This design was run with a modified .lib file in place of the original IHP SG13G2 PDK's. Gate delays, capacitances and power were changed (see the excerpt below), so these are not the results of the original IHP SG13G2. The PDK's .lef, .gds and wire RC files are unchanged.

[src/rtl/nec_command_decoder.sv]
// nec_command_decoder: validates NEC frames, tags key repeats, and queues them in a 4-deep show-ahead FIFO.
module nec_command_decoder #(
    parameter int          CLOCK_SPEED      = 50_000,
    parameter int          HOLD_TIMEOUT_MS  = 150,
    parameter bit          EXTENDED_ADDRESS = 1'b0,
    parameter bit          ADDRESS_FILTER   = 1'b0,
    parameter logic [15:0] ADDRESS          = 16'h0000,
    parameter bit          DROP_REPEATS     = 1'b0
) (
    input  logic        clkIN,
    input  logic        nResetIN,
    input  logic        dataReceivedIN,
    input  logic [31:0] dataIN,
    input  logic        readyIN,
    output logic        commandValidOUT,
    output logic [7:0]  commandOUT,
    output logic [15:0] addressOUT,
    output logic        repeatOUT,
    output logic        keyHeldOUT,
    output logic        droppedOUT,
    output logic [7:0]  errorCountOUT
);
    typedef enum logic {IDLE, HELD} state_t;

    function automatic logic [7:0] rev(input logic [7:0] x);
        for (int i = 0; i < 8; i++) rev[i] = x[7-i];
    endfunction

    state_t      state_q, state_d;
    logic        v0_q, v0_d, v1_q, v1_d, ok1_q, ok1_d, match1_q, match1_d, drop_q, drop_d;
    logic [31:0] raw_q, raw_d, pre_q, pre_d, ms_q, ms_d;
    logic [7:0]  cmd1_q, cmd1_d, last_cmd_q, last_cmd_d, err_q, err_d;
    logic [15:0] addr1_q, addr1_d, last_addr_q, last_addr_d;
    logic [24:0] mem_q [4];
    logic [24:0] mem_d [4];
    logic [1:0]  wp_q, wp_d, rp_q, rp_d;
    logic [2:0]  cnt_q, cnt_d;
    logic [7:0]  a, na, c, nc;
    logic [15:0] addr_dec;
    logic        held, accept, rep, push_req, pop, full, push, tick, timeout;
    logic [24:0] head;

    always_comb begin
        a        = rev(raw_q[31:24]);
        na       = rev(raw_q[23:16]);
        c        = rev(raw_q[15:8]);
        nc       = rev(raw_q[7:0]);
        addr_dec = EXTENDED_ADDRESS ? {na, a} : {8'h00, a};
        v0_d     = dataReceivedIN;
        raw_d    = dataReceivedIN ? dataIN : raw_q;
        v1_d     = v0_q;
        ok1_d    = ((c ^ nc) == 8'hFF) && (EXTENDED_ADDRESS || ((a ^ na) == 8'hFF));
        match1_d = !ADDRESS_FILTER || (addr_dec == ADDRESS);
        cmd1_d   = c;
        addr1_d  = addr_dec;
        held     = state_q == HELD;
        accept   = v1_q && ok1_q && match1_q;
        rep      = held && (cmd1_q == last_cmd_q) && (addr1_q == last_addr_q);
        push_req = accept && !(rep && DROP_REPEATS);
        pop      = (cnt_q != 3'd0) && readyIN;
        full     = cnt_q == 3'd4;
        push     = push_req && (!full || pop);
        tick     = pre_q == 32'(CLOCK_SPEED - 1);
        timeout  = held && tick && (ms_q == 32'(HOLD_TIMEOUT_MS - 1));
        // An accepted frame beats a coincident timeout and restarts the timer.
        state_d     = accept ? HELD : (timeout ? IDLE : state_q);
        pre_d       = (accept || !held || tick) ? 32'd0 : pre_q + 32'd1;
        ms_d        = (accept || !held || timeout) ? 32'd0 : (tick ? ms_q + 32'd1 : ms_q);
        last_cmd_d  = accept ? cmd1_q : last_cmd_q;
        last_addr_d = accept ? addr1_q : last_addr_q;
        err_d       = (v1_q && !ok1_q && err_q != 8'hFF) ? err_q + 8'd1 : err_q;
        drop_d      = push_req && full && !pop;
        rp_d        = pop ? rp_q + 2'd1 : rp_q;
        wp_d        = push ? wp_q + 2'd1 : wp_q;
        cnt_d       = cnt_q + 3'(push) - 3'(pop);
        mem_d       = mem_q;
        if (push) mem_d[wp_q] = {rep, addr1_q, cmd1_q};
        head = mem_q[rp_q];
    end

    always_ff @(posedge clkIN or negedge nResetIN) begin
        if (!nResetIN) begin
            state_q     <= IDLE;
            v0_q        <= 1'b0;
            v1_q        <= 1'b0;
            ok1_q       <= 1'b0;
            match1_q    <= 1'b0;
            drop_q      <= 1'b0;
            raw_q       <= '0;
            pre_q       <= '0;
            ms_q        <= '0;
            cmd1_q      <= '0;
            last_cmd_q  <= '0;
            err_q       <= '0;
            addr1_q     <= '0;
            last_addr_q <= '0;
            wp_q        <= '0;
            rp_q        <= '0;
            cnt_q       <= '0;
            for (int i = 0; i < 4; i++) mem_q[i] <= '0;
        end else begin
            state_q     <= state_d;
            v0_q        <= v0_d;
            v1_q        <= v1_d;
            ok1_q       <= ok1_d;
            match1_q    <= match1_d;
            drop_q      <= drop_d;
            raw_q       <= raw_d;
            pre_q       <= pre_d;
            ms_q        <= ms_d;
            cmd1_q      <= cmd1_d;
            last_cmd_q  <= last_cmd_d;
            err_q       <= err_d;
            addr1_q     <= addr1_d;
            last_addr_q <= last_addr_d;
            wp_q        <= wp_d;
            rp_q        <= rp_d;
            cnt_q       <= cnt_d;
            mem_q       <= mem_d;
        end
    end

    assign commandValidOUT = cnt_q != 3'd0;
    assign commandOUT      = commandValidOUT ? head[7:0] : 8'h00;
    assign addressOUT      = commandValidOUT ? head[23:8] : 16'h0000;
    assign repeatOUT       = commandValidOUT && head[24];
    assign keyHeldOUT      = held;
    assign droppedOUT      = drop_q;
    assign errorCountOUT   = err_q;
endmodule
[config.mk]
export PLATFORM = ihp-sg13g2
export DESIGN_NAME = nec_command_decoder
export DESIGN_NICKNAME = d
export VERILOG_FILES = /design/src/rtl/nec_command_decoder.sv
export SDC_FILE = /design/constraint.sdc
export NUM_CORES = 1
export LEC_CHECK = 0
export BUFFER_PORTS_ARGS = -buffer_cell sg13g2_buf_2
export CAP_MARGIN = 20
export CELL_PAD_IN_SITES_DETAIL_PLACEMENT = 0
export CELL_PAD_IN_SITES_GLOBAL_PLACEMENT = 1
export CORE_MARGIN = 25
export CORE_UTILIZATION = 54
export DETAILED_ROUTE_END_ITERATION = 10
export LIB_FILES = /design/modified/sg13g2_stdcell_typ_1p20V_25C.lib
export PLACE_DENSITY = 0.95
export SLEW_MARGIN = 40
export SYNTH_ARGS = -nofsm -noshare
export SYNTH_HDL_FRONTEND = slang
export SYNTH_SLANG_ARGS = --single-unit
[constraint.sdc]
create_clock -name clkIN -period 2.38 [get_ports clkIN]
set_input_delay 0.357 -clock clkIN [delete_from_list [all_inputs] [get_ports clkIN]]
set_output_delay 0.357 -clock clkIN [all_outputs]
set_load 0.01 [all_outputs]
[ihp-sg13g2_excerpts/config.mk]
# Excerpt of ihp-sg13g2/config.mk
# A value set with ?= is a default, which the design's own settings replace.
export DONT_USE_CELLS += \
sg13g2_lgcp_1 \
sg13g2_sighold \
sg13g2_slgcp_1 \
sg13g2_dfrbp_2
export MIN_ROUTING_LAYER    ?= Metal2
export MAX_ROUTING_LAYER    ?= Metal5
[ihp-sg13g2_excerpts/tech.lef]
# Excerpt of ihp-sg13g2/lef/sg13g2_tech.lef
LAYER Metal1
  TYPE ROUTING ;
  DIRECTION HORIZONTAL ;
  PITCH 0.42 ;
  WIDTH 0.16 ;
END Metal1
LAYER Metal2
  TYPE ROUTING ;
  DIRECTION VERTICAL ;
  PITCH 0.48 ;
  WIDTH 0.20 ;
END Metal2
LAYER Metal3
  TYPE ROUTING ;
  DIRECTION HORIZONTAL ;
  PITCH 0.42 ;
  WIDTH 0.20 ;
END Metal3
LAYER Metal4
  TYPE ROUTING ;
  DIRECTION VERTICAL ;
  PITCH 0.48 ;
  WIDTH 0.20 ;
END Metal4
LAYER Metal5
  TYPE ROUTING ;
  DIRECTION HORIZONTAL ;
  PITCH 0.42 ;
  WIDTH 0.20 ;
END Metal5
# Excerpt of ihp-sg13g2/lef/sg13g2_stdcell.lef
SITE CoreSite
  CLASS CORE ;
  SIZE 0.48 BY 3.78 ;
END CoreSite
[ihp-sg13g2_excerpts/setRC.tcl]
# Excerpt of ihp-sg13g2/setRC.tcl
# kohm/um and pF/um, for estimates until the routed wires are extracted.
set_layer_rc -layer Metal2 -resistance 2.53519E-03 -capacitance 1.69121E-04
set_layer_rc -layer Metal3 -resistance 1.54329E-03 -capacitance 1.82832E-04
set_layer_rc -layer Metal4 -resistance 6.31424E-04 -capacitance 1.66454E-04
set_layer_rc -layer Metal5 -resistance 6.84051E-04 -capacitance 8.57431E-05
set_wire_rc -signal -resistance 2.07259E-03 -capacitance 1.73072E-04
set_wire_rc -clock -resistance 2.48603E-03 -capacitance 1.44812E-04
[ihp-sg13g2_excerpts/modified/cells.lib]
/* modified .lib: these are not the original PDK's values */
/* Excerpt of the modified library that the flow read. Cells: for some kinds of gate, the type with
   the most total area after synthesis of run 1. It also covers part of the worst setup path after
   synthesis of run 1. Delay tables are given for some arcs of that path, cut to the rows and
   columns near its slews and loads. Where several tables fit an arc's edges, the slowest sets its
   delay; tables that set no delay on this path are left out. The other tables are samples, cut to
   their first index points. Everything else is left out. */
/* /design/modified/sg13g2_stdcell_typ_1p20V_25C.lib (modified) */
library (sg13g2_stdcell_typ_1p20V_25C) {
  delay_model : table_lookup;
  capacitive_load_unit (1,pf);
  leakage_power_unit : "1pW";
  time_unit : "1ns";
  voltage_unit : "1V";
  nom_voltage : 1.2;
  power_lut_template (POWER_7x7ds1) {
    variable_1 : input_transition_time;
    variable_2 : total_output_net_capacitance;
  }
  lu_table_template (TIMING_DELAY_7x7ds1) {
    variable_1 : input_net_transition;
    variable_2 : total_output_net_capacitance;
  }
  power_lut_template (passive_POWER_7x1ds1) {
    variable_1 : input_transition_time;
  }
  cell (sg13g2_a21oi_1) {
    area : 9.072;
    cell_leakage_power : 45.7908;
    pin (Y) {
      direction : "output";
      function : "!((A1*A2)+B1)";
      timing () {
        related_pin : "A1";
        timing_sense : negative_unate;
        timing_type : combinational;
        cell_rise (TIMING_DELAY_7x7ds1) {
          index_1 ("0.0186, 0.0966, 0.174");
          index_2 ("0.001, 0.0234, 0.039");
          values ( \
            "0.0501939, 0.191212, 0.287548", \
            "0.0777331, 0.225943, 0.322732", \
            "0.0928082, 0.255144, 0.353164" \
          );
        }
      }
    }
    pin (A1) {
      direction : "input";
      capacitance : 0.00247141;
    }
    pin (A2) {
      direction : "input";
      capacitance : 0.00250058;
    }
    pin (B1) {
      direction : "input";
      capacitance : 0.0023602;
    }
  }
  cell (sg13g2_and2_1) {
    area : 9.072;
    cell_leakage_power : 79.8138;
    pin (X) {
      direction : "output";
      function : "(A*B)";
      timing () {
        related_pin : "A";
        timing_sense : positive_unate;
        timing_type : combinational;
        cell_rise (TIMING_DELAY_7x7ds1) {
          index_1 ("0.0186, 0.0966, 0.174");
          index_2 ("0.001, 0.0234");
          values ( \
            "0.0928165, 0.189115", \
            "0.137882, 0.235543", \
            "0.167455, 0.266273" \
          );
        }
      }
    }
    pin (A) {
      direction : "input";
      capacitance : 0.00294937;
    }
    pin (B) {
      direction : "input";
      capacitance : 0.0029419;
    }
  }
  cell (sg13g2_buf_1) {
    area : 7.2576;
    cell_leakage_power : 69.4997;
    pin (X) {
      direction : "output";
      function : "A";
      timing () {
        related_pin : "A";
        timing_sense : positive_unate;
        timing_type : combinational;
        cell_rise (TIMING_DELAY_7x7ds1) {
          index_1 ("0.0186, 0.0966, 0.174, 0.3294, 0.6408");
          index_2 ("0.0648, 0.108");
          values ( \
            "0.265442, 0.403614", \
            "0.304393, 0.442778", \
            "0.329221, 0.46742", \
            "0.365467, 0.503503", \
            "0.418183, 0.555706" \
          );
        }
      }
    }
    pin (A) {
      direction : "input";
      capacitance : 0.00196915;
    }
  }
  cell (sg13g2_dfrbpq_1) {
    area : 48.9888;
    cell_leakage_power : 285.889;
    pin (Q) {
      direction : "output";
      function : "IQ";
      timing () {
        related_pin : "CLK";
        timing_sense : non_unate;
        timing_type : rising_edge;
        cell_rise (TIMING_DELAY_7x7ds1) {
          index_1 ("0.0186, 0.0966, 0.174");
          index_2 ("0.001, 0.0234");
          values ( \
            "0.17038, 0.241496", \
            "0.211332, 0.283075", \
            "0.239312, 0.310923" \
          );
        }
      }
    }
    pin (CLK) {
      direction : "input";
      capacitance : 0.00240962;
      internal_power () {
        rise_power (passive_POWER_7x1ds1) {
          index_1 ("0.0186, 0.0966");
          values ( \
            "0.0128143, 0.0123662" \
          );
        }
      }
    }
    pin (D) {
      direction : "input";
      capacitance : 0.00123507;
    }
    pin (RESET_B) {
      direction : "input";
      capacitance : 0.00442539;
    }
    ff (IQ,IQN) {
      clear : "RESET_B'";
      clocked_on : "CLK";
      next_state : "D";
    }
  }
  cell (sg13g2_inv_1) {
    area : 5.4432;
    cell_leakage_power : 51.0326;
    pin (Y) {
      direction : "output";
      function : "!(A)";
      timing () {
        related_pin : "A";
        timing_sense : negative_unate;
        timing_type : combinational;
        cell_rise (TIMING_DELAY_7x7ds1) {
          index_1 ("0.0186, 0.0966");
          index_2 ("0.001, 0.0234, 0.039");
          values ( \
            "0.0250889, 0.103574, 0.156327", \
            "0.0485967, 0.155402, 0.210257" \
          );
        }
      }
    }
    pin (A) {
      direction : "input";
      capacitance : 0.00332624;
    }
  }
  cell (sg13g2_mux2_1) {
    area : 18.144;
    cell_leakage_power : 128.096;
    pin (X) {
      direction : "output";
      function : "(!S*A0)+(S*A1)";
      internal_power () {
        related_pin : "S";
        rise_power (POWER_7x7ds1) {
          index_1 ("0.0186, 0.0966");
          index_2 ("0.001, 0.0234, 0.039");
          values ( \
            "0.00925831, 0.00964652, 0.00967457", \
            "0.00916514, 0.00953366, 0.00959323" \
          );
        }
      }
    }
    pin (A0) {
      direction : "input";
      capacitance : 0.00225225;
    }
    pin (A1) {
      direction : "input";
      capacitance : 0.00233653;
    }
    pin (S) {
      direction : "input";
      capacitance : 0.00409075;
    }
  }
  cell (sg13g2_mux4_1) {
    area : 38.1024;
    pin (X) {
      direction : "output";
      function : "(A0*(!S0*!S1))+(A1*(S0*!S1))+(A2*(!S0*S1))+(A3*(S0*S1))";
      timing () {
        related_pin : "S0";
        timing_sense : negative_unate;
        timing_type : combinational;
        when : "(A2 * !A3 * S1)";
        cell_fall (TIMING_DELAY_7x7ds1) {
          index_1 ("0.3294, 0.6408");
          index_2 ("0.001, 0.0234");
          values ( \
            "0.305753, 0.388693", \
            "0.36294, 0.446156" \
          );
        }
      }
    }
    pin (A0) {
      direction : "input";
      capacitance : 0.00225374;
    }
    pin (A1) {
      direction : "input";
      capacitance : 0.00223539;
    }
    pin (A2) {
      direction : "input";
      capacitance : 0.00225265;
    }
    pin (A3) {
      direction : "input";
      capacitance : 0.00230268;
    }
    pin (S0) {
      direction : "input";
      capacitance : 0.00668151;
    }
    pin (S1) {
      direction : "input";
      capacitance : 0.00406462;
    }
  }
  cell (sg13g2_nand4_1) {
    area : 10.8864;
    cell_leakage_power : 49.4488;
    pin (Y) {
      direction : "output";
      function : "!(A*B*C*D)";
      timing () {
        related_pin : "A";
        timing_sense : negative_unate;
        timing_type : combinational;
        cell_rise (TIMING_DELAY_7x7ds1) {
          index_1 ("0.0186, 0.0966");
          index_2 ("0.001, 0.0234, 0.039");
          values ( \
            "0.0367934, 0.122516, 0.180885", \
            "0.0709092, 0.180897, 0.241029" \
          );
        }
      }
      internal_power () {
        related_pin : "D";
        rise_power (POWER_7x7ds1) {
          index_1 ("0.0186, 0.0966");
          index_2 ("0.001, 0.0234, 0.039");
          values ( \
            "0.00276899, 0.00272451, 0.00272134", \
            "0.0025291, 0.00262581, 0.00256531" \
          );
        }
      }
    }
    pin (A) {
      direction : "input";
      capacitance : 0.00229682;
    }
    pin (B) {
      direction : "input";
      capacitance : 0.00240827;
    }
    pin (C) {
      direction : "input";
      capacitance : 0.00242326;
    }
    pin (D) {
      direction : "input";
      capacitance : 0.00239947;
    }
  }
  cell (sg13g2_nor2_1) {
    area : 7.2576;
    cell_leakage_power : 40.6325;
    pin (Y) {
      direction : "output";
      function : "!(A+B)";
    }
    pin (A) {
      direction : "input";
      capacitance : 0.00279743;
    }
    pin (B) {
      direction : "input";
      capacitance : 0.00268554;
    }
  }
  cell (sg13g2_nor2b_1) {
    area : 9.072;
    pin (Y) {
      direction : "output";
      function : "!(A+!B_N)";
      timing () {
        related_pin : "B_N";
        timing_sense : positive_unate;
        timing_type : combinational;
        cell_fall (TIMING_DELAY_7x7ds1) {
          index_1 ("0.0186, 0.0966");
          index_2 ("0.001, 0.0234");
          values ( \
            "0.067768, 0.129857", \
            "0.106172, 0.169619" \
          );
        }
      }
    }
    pin (A) {
      direction : "input";
      capacitance : 0.0026896;
    }
    pin (B_N) {
      direction : "input";
      capacitance : 0.00208466;
    }
  }
  cell (sg13g2_o21ai_1) {
    area : 9.072;
    cell_leakage_power : 89.9144;
    pin (Y) {
      direction : "output";
      function : "!((A1+A2)*B1)";
      timing () {
        related_pin : "A1";
        timing_sense : negative_unate;
        timing_type : combinational;
        cell_rise (TIMING_DELAY_7x7ds1) {
          index_1 ("0.0186, 0.0966");
          index_2 ("0.001, 0.0234, 0.039");
          values ( \
            "0.114967, 0.384638, 0.569292", \
            "0.163999, 0.440375, 0.625516" \
          );
        }
      }
    }
    pin (A1) {
      direction : "input";
      capacitance : 0.00418072;
    }
    pin (A2) {
      direction : "input";
      capacitance : 0.00414234;
    }
    pin (B1) {
      direction : "input";
      capacitance : 0.00397994;
    }
  }
  cell (sg13g2_or4_1) {
    area : 14.5152;
    cell_leakage_power : 58.3312;
    pin (X) {
      direction : "output";
      function : "(A+B+C+D)";
      timing () {
        related_pin : "A";
        timing_sense : positive_unate;
        timing_type : combinational;
        cell_rise (TIMING_DELAY_7x7ds1) {
          index_1 ("0.0186, 0.0966, 0.174");
          index_2 ("0.001, 0.0234, 0.039");
          values ( \
            "0.085113, 0.172861, 0.228534", \
            "0.139394, 0.226949, 0.282641", \
            "0.176903, 0.266014, 0.321503" \
          );
        }
      }
    }
    pin (A) {
      direction : "input";
      capacitance : 0.0031313;
    }
    pin (B) {
      direction : "input";
      capacitance : 0.00302155;
    }
    pin (C) {
      direction : "input";
      capacitance : 0.00298191;
    }
    pin (D) {
      direction : "input";
      capacitance : 0.00288257;
    }
  }
  cell (sg13g2_tiehi) {
    area : 7.2576;
    cell_leakage_power : 22.6458;
    pin (L_HI) {
      direction : "output";
      function : "1";
    }
  }
  cell (sg13g2_xor2_1) {
    area : 14.5152;
    cell_leakage_power : 118.283;
    pin (X) {
      direction : "output";
      function : "(A^B)";
      timing () {
        related_pin : "A";
        timing_sense : non_unate;
        timing_type : combinational;
        cell_rise (TIMING_DELAY_7x7ds1) {
          index_1 ("0.0186, 0.0966, 0.174");
          index_2 ("0.001, 0.0234");
          values ( \
            "0.0681224, 0.221174", \
            "0.101314, 0.25957", \
            "0.121626, 0.291891" \
          );
        }
      }
    }
    pin (A) {
      direction : "input";
      capacitance : 0.00557291;
    }
    pin (B) {
      direction : "input";
      capacitance : 0.00498154;
    }
  }
}
(results with the modified .lib)
; ---- Use of the excerpt's cells after synthesis of run 1
[synth_cell_usage]
columns = cell, n, area_um2
row1 = dfrbpq_1, 217, 10630.6
row2 = mux2_1, 132, 2395.0
row3 = mux4_1, 17, 647.7
row4 = nand4_1, 48, 522.5
row5 = buf_1, 71, 515.3
row6 = xor2_1, 35, 508.0
row7 = a21oi_1, 42, 381.0
row8 = nor2_1, 42, 304.8
row9 = and2_1, 28, 254.0
row10 = nor2b_1, 21, 190.5
row11 = o21ai_1, 19, 172.4
row12 = or4_1, 10, 145.2
row13 = inv_1, 22, 119.8
row14 = tiehi, 1, 7.3
row15 = other types (21), 270, 2874.0
row16 = total, 975, 19668.1

; ---- Cell delays on the worst setup path before layout of run 1
; Ideal clock, no wire load.
[synth_launch]
path_type = reg2out
launch_clk_at_ns = 0.0000
[synth_arcs]
columns = cell, pins, edge_in_out, in_slew_ns, load_pF, cell_delay_ns, out_arrival_ns
row1 = dfrbpq_1, CLK -> Q, rise -> rise, 0.0000, 0.0020, 0.1638, 0.1638
row2 = buf_1, A -> X, rise -> rise, 0.0229, 0.0737, 0.2959, 0.4597
row3 = buf_1, A -> X, rise -> rise, 0.3525, 0.0717, 0.3914, 0.8510
row4 = mux4_1, S0 -> X, rise -> fall, 0.3445, 0.0021, 0.3124, 1.1635
row5 = nor2b_1, B_N -> Y, fall -> fall, 0.0433, 0.0100, 0.1051, 1.2685
[synth_path_end]
t_arrival_ns = 1.2685
required_time_ns = 2.0230
path_slack_ns = 0.7545

(results with the modified .lib)
==> results of run 1 <==
[power groups by stage]
| stage | combinational, mW | clock [mW] | sequential, mW |
|---|---|---|---|
| 2_1_floorplan | 0.155 | 0 | 6.00 |
| 3_3_place_gp | 0.275 | 0 | 6.03 |
| 3_5_place_dp | 0.282 | 0 | 6.04 |
| 4_1_cts | 0.284 | 2.81 | 5.98 |
| 5_1_grt | 0.308 | 2.95 | 5.99 |
| 6_report | 0.279 | 2.80 | 5.98 |
[layout make-up]
type / instances / area [um2] / share of cell area, %
multi-input cells: 613 / 7810 / 36.5
flip-flops and latches: 217 / 10600 / 49.7
repair buffers: 166 / 1330 / 6.20
inverters: 22 / 120 / 0.560
clock buffers: 35 / 1440 / 6.74
tie cells: 9 / 65.3 / 0.305
[per-stage QoR]
step           worst slack [ns]  area [um2]
3_3_place_gp              0.427       19900
6_report                  0.299       21400
3_5_place_dp              0.309       19900
4_1_cts                   0.316       21400
5_1_grt                   0.157       21400
2_1_floorplan             0.754       19700
[kinds of logic after synthesis]
kind of cell              synth area share (%)
AOI/OAI and AO/OA                         3.26
xor gates and xnor gates                  4.80
buffers and inverters                     6.19
DFF                                       54.0
muxes                                     15.5
other                                   0.0738
and+or+nand+nor                           16.2
[placed cells by master, fill, tap and decap left out, types with 17 or more instances in the layout]
cell      instances
nor4_1           24
nand4_1          48
nand2_1          46
xor2_1           35
xnor2_1          30
o21ai_1          19
nor2b_1          21
inv_1            22
buf_16           29
and2_1           28
nor3_1           17
mux4_1           17
a21oi_1          42
buf_1            99
mux2_1          132
nor2_1           42
dfrbpq_1        217
buf_2            68
nand3_1          54
[path summary, 6_finish.rpt]
kind | to | startpoint | slack (ns) | cells past startpoint
worst max-delay path | pre_q[22] | pre_q[1] | 0.30 | 6
worst min-delay path | raw_q[30] | dataIN[30] | 0.22 | 2
worst max register to register | pre_q[22] | pre_q[1] | 0.30 | 6
worst min register to register | v1_q | v0_q | 0.22 | 0
max in group asynchronous | raw_q[11] | nResetIN | 1.21 | 4
min in group asynchronous | raw_q[12] | nResetIN | 0.47 | 2
[per-layer routing]
metal / track usage [%] / routed length [um] / part of all wire, % / vias up
Metal3: 11.8 / 14600 / 45 / 158
Metal5: 0 / 3 / 0.0093 / -
Metal1: - / - / - / 3756
Metal4: 0.187 / 842 / 2.6 / 2
Metal2: 17.9 / 16900 / 52 / 3277
[registers in the layout (all words and copies together) (netlist names), 2 cells and up]
| register | flops |
|---|---|
| wp_q | 2 |
| last_cmd_q | 8 |
| rp_q | 2 |
| errorCountOUT | 8 |
| ms_q | 32 |
| pre_q | 32 |
| raw_q | 32 |
| addr1_q | 8 |
| cmd1_q | 8 |
| last_addr_q | 8 |
| mem_q | 68 |
| cnt_q | 3 |
==> impl_metrics.csv, run 1 <==
group,metric,value,unit
place,dp_hpwl,24500,um
sta,skew,0.0123,ns
logic_synthesis,yosysTopAreaCell,"dfrbpq_1",
sta,fin_crit,2.08,ns
sta,relSlewSlack,80.4,%
critical_path,slowest_delay,0.37,ns
place,dp_cells,1027,
logic_synthesis,ys_top_cells_by_area,"dfrbpq_1 54%, mux2_1 12%, mux4_1 3.3%",
logic_synthesis,avgSynthCellArea,20.2,um2
critical_path,worst-setup-path-type,"reg2reg",
clock_network,hold_buffers,0,
sta,rsz0062_at_grt,"false",
die,start_util,54.7,%
routing,antenna_left,0,
pwr,switching_share,12.7,%
logic_synthesis,post-synth-top-count-cell,"dfrbpq_1",
layout,areaGrowthSynthToFinish,8.75,%
clock_network,cts_resized,0,
sta,slew_violations,0,
global_route,grt_antenna_before_repair,0,
clock_network,cts_tree,"done",
logic_synthesis,synth_top_area_share,54.0,%
pwr,sequentialPowerShare,66.0,%
global_route,grt_overflow,0,
sta,final.setup.tns,0,ns
clock_network,worstSkewPairLatency,0.34,ns
pwr,ir_drop,8.57,mV
routing,drt_iter0_markers,386,
place,globalplace.congestion,0.521,
pwr,switchingPower,1.15,mW
critical_path,crit_top_cell,"or4_1",
global_route,grt_pass1_wl,50800,um
sta,finalHoldViolations,0,
routing,drc,0,
pwr,p_int,7.91,mW
global_route,grt_usage,7.30,%
pwr,finalPower,9.06,mW
routing,wl,32400,um
logic_synthesis,yosys-top-cells-count,"217 x dfrbpq_1, 132 x mux2_1, 71 x buf_1",
pwr,pwr_density_cell,424,mW/mm2
layout,nFillCells,1688,
logic_synthesis,ys_ff_latch,217,
pwr,pwr-share-comb,3.1,%
die,die_y,241,um
logic_synthesis,synth_warnings,1,
routing,dr.pass1.iters,4,
global_route,grt_max_degree,9,
critical_path,cp.arrival,2.29,ns
flow_run,drv.max_cap_violation_count,0,
routing,viasPerCell,6.77,
critical_path,start_kind,"flop",
min_path,worst_hold_path_type,"in2reg",
sta,drv_fanout,0,
logic_synthesis,ys_types,35,
critical_path,cp.buffers_inverters,1,
critical_path,crit_path_end_kind,"flop",
die,coreArea,0.0359,mm2
die,nWellTaps,0,
logic_synthesis,netlist_instances,975,
layout,nNetsFinal,1098,
critical_path,slowest_stage,"or4_1",
die,num_rows,50,
clock_network,numCtsBuffers,33,
sta,worstMarginPinSlew,0.491,ns
layout,drive_gt1_share,10.1,%
critical_path,critical-path-top-delay-family,"simple AND/OR/NAND/NOR gates",
critical_path,crit_fanout,8,
routing,avgRoutedWirePerCell,30.5,um
layout,finalNonFillerCells,1062,
logic_synthesis,ys_seq_area_share,54.0,%
clock_network,clock-sinks,217,
logic_synthesis,synth-main-ff-cell,"dfrbpq_1",
die,fp.dieArea,0.0580,mm2
clock_network,cts_root_buf,"buf_8",
layout,final_core_utilization,59.5,%
sta,fin_hold_ws,0.218,ns
run_status,status,"finished, final reports clean",
routing,via_count,7193,
sta,fmax,481,MHz
place,portBuffers,63,
pwr,p_clk_share,30.9,%
logic_synthesis,synthesis.area,0.0197,mm2
clock_network,post-cts-setup-buffer-count,0,
clock_network,htreeDepth,2,
clock_network,clockBufferDepth,3,
critical_path,path_cells,"nand4_1, or4_1, or4_1, nand2_1, buf_1, nor2_1",
die,die_w,241,um
sta,finalSetupViolations,0,
global_route,grt_pass1_vias,7500,
critical_path,cp.required,2.59,ns
clock_network,clk_pin_slew,0.03,ns
pwr,p_leak,461,nW
sta,fin_crit_sh,87.4,%
layout,n_antenna_cell,0,
die,pin_count,72,
No activity file was read; power rests on OpenSTA's default activity.
==> inputs of run 2 (changes only) <==
==> constraint.sdc (replaced) <==
create_clock -name clkIN -period 2.38 [get_ports clkIN]
set_input_delay 0.476 -clock clkIN [delete_from_list [all_inputs] [get_ports clkIN]]
set_output_delay 0.476 -clock clkIN [all_outputs]
set_load 0.01 [all_outputs]
(results with the modified .lib)
==> run 2 against run 1 <==
  * Sequential share of layout area unchanged
  * Global-route usage decreased by 0.15 points
  * Largest cell class unchanged
  * Utilization unchanged
  * Critical endpoint is now ms_q[29]
==> impl_metrics.csv, run 2 (same netlist as run 1, synthesis figures left out) <==
group,metric,value,unit
die,coreArea,0.0359,mm2
layout,largest_reg_flops,68,
min_path,hold_path_depth,0,
clock_network,worstSkewPairLatency,0.34,ns
critical_path,cp.required,2.59,ns
routing,drc,0,
critical_path,slowest_stage,"or4_1",
routing,drt_iter0_markers,348,
die,die_y,241,um
routing,antenna_left,0,
clock_network,cts_root_buf,"buf_8",
critical_path,start_kind,"flop",
place,portBuffers,63,
routing,avgRoutedWirePerCell,30.0,um
layout,nNetsFinal,1098,
global_route,grt_pass1_vias,7432,
sta,fin_crit,2.15,ns
place,dp_cells,1027,
layout,drive_gt1_share,10.1,%
critical_path,cp.arrival,2.36,ns
die,fp.dieArea,0.0580,mm2
layout,final_common_cell,"dfrbpq_1",
clock_network,numCtsBuffers,33,
global_route,grt_pass1_wl,50100,um
critical_path,rr_endpoint,"ms_q[29]",
sta,fin_crit_sh,90.3,%
sta,skew,0.0116,ns
global_route,grt_overflow,0,
min_path,hp-start,"v0_q",
sta,finalSetupViolations,0,
routing,wl,31900,um
critical_path,crit_fanout,8,
clock_network,cts_tree,"done",
sta,finalHoldViolations,0,
critical_path,cp.buffers_inverters,2,
die,die_w,241,um
layout,nFillCells,1684,
critical_path,r2r_start,"pre_q[1]",
run_status,status,"finished, final reports clean",
routing,dr.pass1.iters,4,
critical_path,rrSetupSlack,0.23,ns
clock_network,clockBufferDepth,3,
layout,n_antenna_cell,0,
clock_network,post-cts-setup-buffer-count,0,
sta,drv_fanout,0,
clock_network,clk_pin_slew,0.03,ns
pwr,p_leak,462,nW
die,start_util,54.7,%
die,nWellTaps,0,
global_route,grt_antenna_before_repair,0,
layout,top_register,"mem_q",
clock_network,hold_buffers,0,
place,dp_hpwl,24200,um
sta,final.setup.tns,0,ns
critical_path,slowest_delay,0.35,ns
place,globalplace.congestion,0.519,
die,pin_count,72,
clock_network,htreeDepth,2,
pwr,ir_drop,5.20,mV
layout,final_cell_mix,"217 x dfrbpq_1, 132 x mux2_1, 99 x buf_1, 68 x buf_2, 54 x nand3_1",
routing,viasPerCell,6.72,
sta,fmax,465,MHz
critical_path,critical-path-top-delay-family,"simple AND/OR/NAND/NOR gates",
pwr,pwr_density_cell,423,mW/mm2
die,num_rows,50,
layout,finalNonFillerCells,1062,
clock_network,clock-sinks,217,
sta,slew_violations,0,
global_route,grt_max_degree,9,
critical_path,worst-setup-path-type,"reg2reg",
critical_path,crit_path_end_kind,"flop",
critical_path,path_cells,"nand4_1, or4_1, nor4_2, buf_1, buf_1, nand3_1, mux2_1",
sta,rsz0062_at_grt,"false",
layout,areaGrowthSynthToFinish,8.75,%
sta,worstMarginPinSlew,0.490,ns
min_path,worst_hold_path_type,"reg2reg",
clock_network,cts_resized,0,
critical_path,crit_top_cell,"buf_1",
sta,relSlewSlack,80.5,%
global_route,grt_usage,7.15,%
routing,via_count,7135,
critical_path,r2r.worst_path.cells,7,
flow_run,drv.max_cap_violation_count,0,
min_path,min_delay_worst_endpoint,"v1_q",
run 2: report_power, final:
group          total, mW  internal, mW  switching [mW]
sequential          5.98          5.89          0.0949
clock               2.79          1.88           0.915
combinational      0.277         0.142           0.134
run 2: worst max-delay path by stage:
stage                         from            end  slack (ns)  cells after the start
after floorplan            rp_q[0]  addressOUT[7]        0.64                      4
after global placement    pre_q[0]       ms_q[29]        0.35                      7
after detailed placement  pre_q[2]       ms_q[29]        0.30                      7
after CTS                 pre_q[0]       ms_q[29]        0.28                      7
after global routing      pre_q[2]       ms_q[30]        0.12                      7
final                     pre_q[1]       ms_q[29]        0.23                      7
run 2: layout make-up:
class                   count  area, um2  share of cell area [%]
flip-flops and latches    217      10600                    49.7
multi-input cells         613       7810                    36.5
clock buffers              35       1440                    6.74
repair buffers            166       1330                    6.20
inverters                  22        120                   0.560
tie cells                   9       65.3                   0.305
run 2: layer usage:
| layer | global-route usage, % | vias up | routed length (um) |
|---|---|---|---|
| Metal1 | - | 3755 | - |
| Metal2 | 17.9 | 3244 | 16500 |
| Metal3 | 11.3 | 134 | 14300 |
| Metal4 | 0 | 2 | 1060 |
| Metal5 | 0 | - | 3 |
run 2: metrics by stage:
step | instance area, um2 | utilization (%) | setup WS, ns | hold WS (ns) | power [mW]
after floorplan | 19700 | - | 0.635 | 0.200 | 6.15
after global placement | 19900 | 55.5 | 0.346 | 0.204 | 6.31
after detailed placement | 19900 | 55.5 | 0.296 | 0.206 | 6.32
after CTS | 21400 | 59.5 | 0.279 | 0.215 | 9.08
after global routing | 21400 | 59.5 | 0.123 | 0.219 | 9.23
final | 21400 | 59.5 | 0.232 | 0.213 | 9.05
